`src/rtl/gate_identifier.sv`:
```
// Two-input gate identifier: drives every {A,B} combination into the gate under
// test, captures its truth table and decodes it to a gate code.
module gate_identifier #(
  parameter int unsigned SETTLE_CYCLES = 2
) (
  input  logic       clk,
  input  logic       rst,
  input  logic       start,
  input  logic       gate_out,
  output logic       drv_a,
  output logic       drv_b,
  output logic       busy,
  output logic       done,
  output logic [3:0] truth_table,
  output logic [3:0] gate_id
);

  typedef enum logic [1:0] {IDLE, DRIVE, DECODE} state_t;

  localparam logic [7:0] SETTLE = 8'(SETTLE_CYCLES);

  state_t     state_q, state_d;
  logic [1:0] idx_q, idx_d;
  logic [7:0] cnt_q, cnt_d;
  logic [3:0] shadow_q, shadow_d;
  logic       drv_a_q, drv_a_d;
  logic       drv_b_q, drv_b_d;
  logic       busy_q, busy_d;
  logic       done_q, done_d;
  logic [3:0] tt_q, tt_d;
  logic [3:0] id_q, id_d;

  // Table bits are f(11) f(10) f(01) f(00); constants and unlisted patterns map to 0.
  function automatic logic [3:0] decode(input logic [3:0] tt);
    case (tt)
      4'b1000: decode = 4'd1;
      4'b0111: decode = 4'd2;
      4'b1110: decode = 4'd3;
      4'b0001: decode = 4'd4;
      4'b0110: decode = 4'd5;
      4'b1001: decode = 4'd6;
      4'b0011: decode = 4'd7;
      4'b0101: decode = 4'd8;
      default: decode = 4'd0;
    endcase
  endfunction

  always_comb begin
    state_d  = state_q;
    idx_d    = idx_q;
    cnt_d    = cnt_q;
    shadow_d = shadow_q;
    drv_a_d  = drv_a_q;
    drv_b_d  = drv_b_q;
    busy_d   = busy_q;
    done_d   = 1'b0;
    tt_d     = tt_q;
    id_d     = id_q;
    case (state_q)
      IDLE: begin
        drv_a_d = 1'b0;
        drv_b_d = 1'b0;
        if (start) begin
          state_d = DRIVE;
          idx_d   = 2'd0;
          cnt_d   = SETTLE;
          busy_d  = 1'b1;
        end
      end
      DRIVE: begin
        if (cnt_q != 8'd0) begin
          cnt_d = cnt_q - 8'd1;
        end else begin
          shadow_d[idx_q] = gate_out;
          if (idx_q != 2'd3) begin
            idx_d              = idx_q + 2'd1;
            cnt_d              = SETTLE;
            {drv_a_d, drv_b_d} = idx_q + 2'd1;
          end else begin
            state_d = DECODE;
          end
        end
      end
      DECODE: begin
        tt_d    = shadow_q;
        id_d    = decode(shadow_q);
        done_d  = 1'b1;
        busy_d  = 1'b0;
        drv_a_d = 1'b0;
        drv_b_d = 1'b0;
        idx_d   = 2'd0;
        state_d = IDLE;
      end
      default: state_d = IDLE;
    endcase
  end

  always_ff @(posedge clk or posedge rst) begin
    if (rst) begin
      state_q  <= IDLE;
      idx_q    <= '0;
      cnt_q    <= '0;
      shadow_q <= '0;
      drv_a_q  <= 1'b0;
      drv_b_q  <= 1'b0;
      busy_q   <= 1'b0;
      done_q   <= 1'b0;
      tt_q     <= '0;
      id_q     <= '0;
    end else begin
      state_q  <= state_d;
      idx_q    <= idx_d;
      cnt_q    <= cnt_d;
      shadow_q <= shadow_d;
      drv_a_q  <= drv_a_d;
      drv_b_q  <= drv_b_d;
      busy_q   <= busy_d;
      done_q   <= done_d;
      tt_q     <= tt_d;
      id_q     <= id_d;
    end
  end

  assign drv_a       = drv_a_q;
  assign drv_b       = drv_b_q;
  assign busy        = busy_q;
  assign done        = done_q;
  assign truth_table = tt_q;
  assign gate_id     = id_q;

endmodule

```
`config.mk`:
```
export PLATFORM = asap7
export DESIGN_NAME = gate_identifier
export DESIGN_NICKNAME = d
export VERILOG_FILES = /design/src/rtl/gate_identifier.sv
export SDC_FILE = /design/constraint.sdc
export NUM_CORES = 1
export LEC_CHECK = 0
export ABC_AREA = 1
export BUFFER_PORTS_ARGS = -buffer_cell BUFx2_ASAP7_75t_R
export CAP_MARGIN = 10
export CORE_MARGIN = 1
export CORE_UTILIZATION = 38
export CORNER = BC
export CTS_CLUSTER_DIAMETER = 20
export DETAILED_ROUTE_END_ITERATION = 12
export PLACE_DENSITY = 0.57
export SKIP_LAST_GASP = 1
export SYNTH_ARGS = -nofsm -noshare
export SYNTH_HDL_FRONTEND = slang
export SYNTH_SLANG_ARGS = --single-unit
```
`constraint.sdc`:
```
# times in ps, capacitances in fF
create_clock -name clk -period 170 [get_ports clk]
set_input_delay 0 -clock clk [delete_from_list [all_inputs] [get_ports clk]]
set_output_delay 0 -clock clk [all_outputs]
set_load 5 [all_outputs]
```
After elaboration in Yosys (flattened, before gate mapping):

Memory sizes are Yosys's and may differ from the RTL's. A register that Yosys moved wholly into a read port is not among the register bits.
Cells that the tools add are included.

* register bits: 24
* bits in read-only memories: 64
* input bits: 4
* output and inout port bits: 12
* word-level logic and storage cells: 61
* memories kept: 1

Memory list
* (name not given): depth 16, bits a word 4, rd ports 1, clocked after Yosys merged registers in 1, wr ports 0, RTL line 35 `case (tt)`

* add/sub/neg operators: 2
* order comparisons: 2
* eq/ne operators: 8
* multiplexer cells: 24
* bitwise logic cells: 1
* reduce and logical (&&, ||, !) cells: 14

Operators with widths (count)
* 8-bit two-way mux: 3
* 8-bit case mux with 2 select lines: 1
* 2-bit two-way mux: 6
* 2-bit != test, second input constant: 5
* 3-bit AND reduction: 3
* 8-bit nonzero test: 1
* 8-bit by 1-bit subtractor with 8-bit output, second input constant: 1
* 1-bit two-way mux: 7
* 1-bit case mux with 2 select lines: 3
* 2-bit case mux with 3 select lines: 1
* 2-bit nonzero test: 3
* 4-bit bitwise mux: 1
* 2-bit case mux with 2 select lines: 1
* 2-bit AND reduction: 2
* 4-bit AND reduction: 1
* 2-bit by 3-bit less-than comparator with 1-bit output, second input constant: 1
* 3-bit != test, second input constant: 1
* 3-bit nonzero test: 1
* 2-bit by 1-bit adder with 2-bit output, second input constant: 1
* 1-bit demux with 2-bit select: 1
* 2-bit by 1-bit == test with 1-bit output, second input constant: 1
* 2-bit == test, second input constant: 1
* 2-bit by 1-bit greater-or-equal comparator with 1-bit output, second input constant: 1
* 2-bit logical NOT: 1
* other kinds (3): 3

Longest topological paths before layout:

Gate-level depths: netlist of run 1.

* depth after elaboration: 5
* depth in mapped cells: 7
* mapped depth without buffers: 7

Worst setup path after synthesis of run 1:

Ideal clock, no wire load.

* path kind: register to register
* start point: register idx_q[1]
* end point: register cnt_q[7]
* arrival time: 168.0 ps
* data required time: 155.2 ps
* slack: -12.7 ps
* stages on the path, launching flop included: 7
* clock period less this slack: 182.7 ps
* cells stage by stage: DFFASRHQNx1 NOR2x2 INVx1 NAND2x1 NAND2x1 OAI21x1 OA21x2

* longest elaborated chain between the ends: 3

Ends and longest elaborated chain
* start, declared: RTL line 23 `logic [1:0] idx_q, idx_d;`
* start signal, assigned: RTL line 112 `idx_q <= idx_d;`
* 2-bit != test: RTL line 75 `if (idx_q != 2'd3) begin`
* 3-bit != test (no source line)
* 3-bit AND reduction (no source line)
* end signal, assigned: RTL line 113 `cnt_q <= cnt_d;`
* end, declared: RTL line 24 `logic [7:0] cnt_q, cnt_d;`

Every way passes these cells.
A chain may end at the register's enable or synchronous reset.

Final worst setup path of run 1:

* start point: register state_q[0]
* end point: register idx_q[0]

* longest elaborated chain between the ends: 3
* elaborated cells between the ends (all ways): 9

Ends and longest elaborated chain
* start, declared: RTL line 22 `state_t state_q, state_d;`
* start signal, assigned: RTL line 111 `state_q <= state_d;`
* 2-bit by 1-bit == test with 1-bit output, or another cell as far along: RTL line 59 `case (state_q)`
* 2-bit != test (no source line) / 3-bit nonzero test (equally long branches)
* 4-bit AND reduction (no source line)

Parallel ways exist; a longest one is shown, timed or not.

==> key figures, run 1 <==
Power and ir drop
  • Worst VDD drop: 6.04 mV
  • Design Power: 1.12 mW
  • P_leak: 15.9 nW
  • Pwr/cell area: 37100 nW/um^2

Worst setup path
  • Startpoint Class: register
  • Crit end category: register
  • Critical Path Fanout Max: 6
  • Crit path arrival time: 191 ps
  • CP Data Required Time: 196 ps
  • Kind of critical path: reg -> reg

GRT
  • First-pass GRT wire length: 629 um
  • Pin count of the biggest net entering global routing: 29
  • Gr usage total: 5.00%
  • Vias in the first global route: 1434
  • GRT overflow: 0

Detailed routing
  • WL M3: 180 um
  • Number of remaining DRC errors: 0
  • Vias post-DR: 1586
  • Post-DR vias/cell: 5.22
  • DR iter-0 viols: 13
  • WL/cell: 1.23 um
  • Routed M2 length: 161 um
  • Post-Route WL: 374 um
  • DR WL M4: 23 um
  • DR pass1 iterations: 2
  • Antenna-violating nets left: 0

Floorplan
  • I/O pins: 16
  • Starting Density: 39.5%
  • Core ar.: 58.8 sq um
  • Site Rows: 28
  • Die X: 9.81 um
  • Die Ht: 9.81 um
  • Die area: 96.3 sq um

STA
  • Hold WS: 2.02 ps
  • Slew @ Worst Pin: 64.2 ps
  • Fmax: 6050 MHz
  • Hold Vio Cnt, Final: 0
  • Final Cycle Share: 97.2%
  • Max Slew Vio Count: 0
  • RSZ-0062 raised after global routing: true
  • Final worst setup slack: 4.78 ps
  • Final setup fails: 0
  • Final min period: 165 ps
  • Relative slew margins: 79.9%
  • Worst Clk Skew: 4.30 ps

Finish
  • Final #Nets: 253
  • Share of layout cells above drive strength 1: 29.0%
  • # diodes: 0
  • # fillers: 316
  • Utilization after layout: 51.4%
  • Design Area, Final: 30.2 sq um
  • P&R area growth vs syn: 30.2%
  • Most frequent cells in the layout: 34 x INVx1, 32 x NAND2x1, 28 x DFFASRHQNx1, 28 x TIEHIx1, 26 x BUFx2
  • Commonest non-fill, non-tap cell in the layout: INVx1

Clock network
  • Skew-Pair Late Insertion Delay: 38 ps
  • Clock sink total: 28
  • Longest Clk Path Bufs: 2
  • CTS root buf: BUFx2
  • CTS tree: done
  • H-tree depth: 1
  • CTS clk-pin slew, worst paths: 36 ps
  • Cts bufs inserted: 3

Synth
  • Top cells by area, synth: DFFASRHQNx1 46%, NAND2x1 12%, INVx1 6.4%, OAI21x1 5.5%, NOR2x1 4.9%
  • Register bit total from synthesis: 28
  • Synth Flop Type: DFFASRHQNx1
  • Post-synth top area cell: DFFASRHQNx1
  • Cells after Synth: 172
  • Post-synth top area share: 45.8%
  • Syn Area/Cell: 0.135 sq um
  • Synth warnings: 1
  • Post-synthesis cell area: 23.2 sq um
  • Seq/Total Area, Yosys: 45.8%
  • Synth unique cells: 24
  • Async set-reset flop share out of synthesis: 100%

Min path
  • Worst hold path class: in -> async

Place
  • Hpwl dp: 288 um
  • Cell Area, Placed: 28.4 sq um
  • Final Wtd Congestion: 0.512
  • IO Port Bufs: 15
  • Setup Slack @ Placement: 2.67 ps

Outcome
  • Status: complete, no violations

Job
  • Number of max-cap violations: 0
flip-flops by register name, summed over array words and instances, names as in the netlist:
name and flops:
truth_table 4, done 1, drv_a 1, busy 1
shadow_q 4, drv_b 1, gate_id 4, state_q 2
cnt_q 8, idx_q 2
where the power goes:
| group | leakage [nW] | switching, mW | internal (mW) | total (mW) |
|---|---|---|---|---|
| clock | 0.283 | 0.0746 | 0.0509 | 0.126 |
| combinational | 12.5 | 0.358 | 0.273 | 0.631 |
| sequential | 3.11 | 0.0664 | 0.298 | 0.364 |
path summary, 6_finish.rpt:
| kind | startpoint | to | slack [ps] | depth (start not counted) |
|---|---|---|---|---|
| worst max register to register | state_q[0]$_DFFE_PP0P_ | idx_q[0]$_DFFE_PP0P_ | 5 | 7 |
| min in group clk | start | idx_q[0]$_DFFE_PP0P_ | 9 | 6 |
| worst max-delay path | state_q[0]$_DFFE_PP0P_ | idx_q[0]$_DFFE_PP0P_ | 5 | 7 |
| worst min register to register | drv_b$_DFFE_PP0P_ | drv_b$_DFFE_PP0P_ | 39 | 1 |
| max in group asynchronous | rst | shadow_q[2]$_DFFE_PP0P_ | 147 | 5 |
| worst min-delay path | rst | truth_table[0]$_DFFE_PP0P_ | 2 | 5 |
kinds of logic (layout without fill, tap and decap cells):
family,Yosys count,in the layout,share of synthesized area [%]
compound gates,38,38,18.2
xor+xnor,1,1,0.691
buf+inv,38,87,7.73
flops,28,28,45.8
other cells,1,28,0.189
simple gates,66,66,27.4
stage by stage:
stage	TNS, ps	instances
after floorplan	-61.2	199
final	0	304
after detailed placement	0	283
after CTS	0	297
after global routing	-0.417	304
after global placement	0	283
metal layers:
layer  share of wire, %  vias up  track usage [%]
M1                    -      652                -
M2                   43      877             11.9
M3                   48       48             9.55
M4                  6.1        9             1.55
M5                  2.1        0             1.40
M6                    0        0                0
M7                    0        -                0
critical path, stage by stage, from the launching register on:
cell         delay (ps)
DFFASRHQNx1          58
INVx4                15
NAND2x2              14
INVx1                17
OAI21x1              18
NAND2x1              13
OAI21x1               9
NAND2x1               9
cell usage after synthesis (all sizes together), types with 2 or more instances:
cell,count
AND2,5
OA21,4
OAI21,11
NOR3,2
NOR2,16
INV,37
AND3,4
AOI21,8
DFFASRHQN,28
OAI22,2
NAND2,36
AO21,11
repair_timing:
| action | CTS | global route |
|---|---|---|
| setup endpoints to repair | 2 | 9 |
| gates cloned | 0 | 0 |
| pin swaps | 0 | 3 |
| hold buffers | 8 | 0 |
| gates resized for setup | 1 | 0 |
| hold endpoints to repair | 36 | 0 |
| setup buffers | 2 | 7 |
area by class of cell:
cell class	instances	area, sq um	share of cell area (%)
tap	56	1.63	5.41
clock buffer	4	0.394	1.30
multi-input combinational	105	10.8	35.8
timing repair buffer	46	3.81	12.6
tie	28	1.22	4.06
sequential	28	10.6	35.2
inverter	37	1.72	5.70
No activity file was read; power rests on OpenSTA's default activity.
==> run 2, diff against run 1 <==
- CORE_ASPECT_RATIO: default -> 1.1
==> run 2 against run 1 <==
  * Flip-flop and latch count stayed put
  * Register-to-register slack better by 2 ps
  * Total power shrank 1.5%
  * Global-route usage is essentially flat
  * Clock power about the same
  * Worst hold slack got worse by 0.12 ps
  * Critical path type unchanged
  * Largest cell class unchanged
  * Largest power group unchanged
==> key figures, run 2 (synthesized netlist as in run 1, its figures left out) <==
Detailed routing
  • Routed M2 length: 144 um (-11%)
  • Antenna-violating nets left: 0 (unchanged)
  • WL/cell: 1.20 um (-2.3%)
  • Number of remaining DRC errors: 0 (unchanged)
  • Vias post-DR: 1565 (-1.3%)
  • Post-DR vias/cell: 5.18 (-0.67%)
  • Post-Route WL: 363 um (-2.9%)
  • WL M3: 192 um (+6.7%)
  • DR WL M4: 16 um (-30%)
  • DR pass1 iterations: 3 (+1)
  • DR iter-0 viols: 40 (+27)

GRT
  • M4 usage: 1.16% (-0.39 points)
  • M2 Track Usage GR: 10.5% (-1.3 points)
  • GRT overflow: 0 (unchanged)
  • Vias in the first global route: 1474 (+2.8%)
  • First-pass GRT wire length: 625 um (-0.64%)
  • Pin count of the biggest net entering global routing: 29 (unchanged)
  • Most crowded layer after global routing: M3
  • Gr usage total: 5.04% (+0.036 points)
  • M3 Resource Use GR: 11.1% (+1.5 points)

Finish
  • Final #Nets: 247 (-2.4%)
  • P&R area growth vs syn: 28.5%
  • Most frequent cells in the layout: 34 x INVx1, 32 x NAND2x1, 28 x DFFASRHQNx1, 28 x TIEHIx1, 24 x BUFx2
  • Max FFs per register: 8 (unchanged)
  • Reg with most FFs: cnt_q
  • # fillers: 348 (+10%)
  • Commonest non-fill, non-tap cell in the layout: INVx1
  • # diodes: 0 (unchanged)
  • Share of layout cells above drive strength 1: 27.3% (-1.8 points)

STA
  • Final setup fails: 0 (unchanged)
  • Hold Vio Cnt, Final: 0 (unchanged)
  • Fmax: 6130 MHz (+1.4%)
  • Setup TNS: 0 ps (unchanged)
  • Hold WS: 1.90 ps (-0.124 ps)
  • Final Cycle Share: 95.9% (-1.3 points)
  • Worst Clk Skew: 3.92 ps (-0.379 ps)
  • Final min period: 163 ps (-2.21 ps)
  • Slew @ Worst Pin: 65.8 ps (+1.55 ps)
  • Max Slew Vio Count: 0 (unchanged)
  • Relative slew margins: 79.4% (-0.48 points)
  • Final worst setup slack: 6.98 ps (+2.21 ps)
  • RSZ-0062 raised after global routing: false

Place
  • IO Port Bufs: 15 (unchanged)
  • Setup Slack @ Placement: 8.96 ps (+6.29 ps)
  • Hpwl dp: 283 um (-1.6%)
  • Final Wtd Congestion: 0.531 (+3.6%)

Worst setup path
  • Kind of critical path: reg -> reg
  • Cell count of the worst reg-to-reg path: 8 (+1)
  • FF-to-FF End: cnt_q[3]$_DFFE_PP0P_
  • Startpoint Class: register
  • Reg-to-reg slack, setup: 7 ps (+2 ps)
  • Crit end category: register
  • Reg-to-reg startpoint: idx_q[0]$_DFFE_PP0P_
  • Crit path arrival time: 191 ps (about the same)
  • Critical Path Fanout Max: 8 (+2)
  • CP Data Required Time: 198 ps (+2 ps)

Floorplan
  • Die Ht: 10.2 um (+3.9%)
  • Core ar.: 59.9 sq um (+1.9%)
  • Site Rows: 30 (+7.1%)
  • I/O pins: 16 (unchanged)
  • Starting Density: 38.7% (-0.75 points)
  • Die X: 9.45 um (-3.7%)
  • Die area: 96.3 sq um (about the same)

Power and ir drop
  • Pwr/cell area: 37000 nW/um^2 (-0.26%)
  • P_leak: 15.4 nW (-3.0%)
  • Worst VDD drop: 6.40 mV (+6.0%)

Min path
  • Worst Hold Depth: 5
  • Worst Min Path Start: gate_out
  • Hold Path End: shadow_q[2]$_DFFE_PP0P_
  • Worst hold path class: in -> reg

Job
  • Number of max-cap violations: 0 (unchanged)

Clock network
  • Cts bufs inserted: 3 (unchanged)
  • CTS root buf: BUFx2
  • CTS clk-pin slew, worst paths: 35 ps (about the same)
  • CTS tree: done
  • H-tree depth: 1 (unchanged)
  • Skew-Pair Late Insertion Delay: 38 ps (about the same)
  • Longest Clk Path Bufs: 2 (unchanged)
  • Clock sink total: 28 (unchanged)

Outcome
  • Status: complete, no violations
## run 2: per-layer routing
metal  part of all wire, %  vias to the layer above
M1                       -                      640
M2                      40                      883
M3                      53                       29
M4                     4.4                       13
M5                     2.8                        0
M6                       0                        0
M7                       0                        -
## run 2: repair_timing
item | CTS | global route
endpoints found under the setup margin | 0 | 11
hold endpoints to repair | 37 | 0
resized for setup | 0 | 1
hold buffers | 6 | 0
setup buffers | 0 | 3
## run 2: stage by stage
step	utilization, %	instance area, sq um	instances	power [mW]
final	49.8	29.8	302	1.10
after global routing	49.8	29.8	302	1.15
after CTS	49.2	29.5	299	1.10
after detailed placement	47.8	28.7	289	0.972
after global placement	47.8	28.7	289	0.972
after floorplan	-	24.4	199	0.849
## run 2: worst max-delay path, cell delays in order, from the launching register on
cell and delay, ps:
DFFASRHQNx1 54, NOR2x2 11, INVx1 11, NAND2x1 15
NAND2x1 12, OAI21x1 12, BUFx6f 18, NAND2x1 9
NAND2x1 8
## run 2: worst max-delay path by stage
stage | from | end | slack, ps | cells past startpoint
floorplan | state_q[1]$_DFFE_PP0P_ | cnt_q[7]$_DFFE_PP0P_ | -11 | 4
detailed placement | cnt_q[0]$_DFFE_PP0P_ | shadow_q[0]$_DFFE_PP0P_ | 9 | 7
finish | idx_q[0]$_DFFE_PP0P_ | cnt_q[3]$_DFFE_PP0P_ | 7 | 8
global route | state_q[0]$_DFFE_PP0P_ | cnt_q[6]$_DFFE_PP0P_ | 1 | 7
global placement | idx_q[0]$_DFFE_PP0P_ | cnt_q[7]$_DFFE_PP0P_ | 11 | 7
CTS | state_q[1]$_DFFE_PP0P_ | cnt_q[2]$_DFFE_PP0P_ | 5 | 6
## run 2: power by group
part	leakage, nW	internal [mW]	total, mW	switching [mW]
sequential	3.11	0.298	0.365	0.0671
clock	0.283	0.0509	0.126	0.0748
combinational	12.0	0.260	0.614	0.353
total	15.4	0.609	1.10	0.495
## run 2: cell type report
| type | count | area [sq um] | area share [%] |
|---|---|---|---|
| inverters | 37 | 1.72 | 5.77 |
| flip-flops and latches | 28 | 10.6 | 35.6 |
| repair buffers | 40 | 3.31 | 11.1 |
| tie cells | 28 | 1.22 | 4.11 |
| clock buffers | 4 | 0.394 | 1.32 |
| multi-input cells | 105 | 10.8 | 36.2 |
| well taps | 60 | 1.75 | 5.87 |
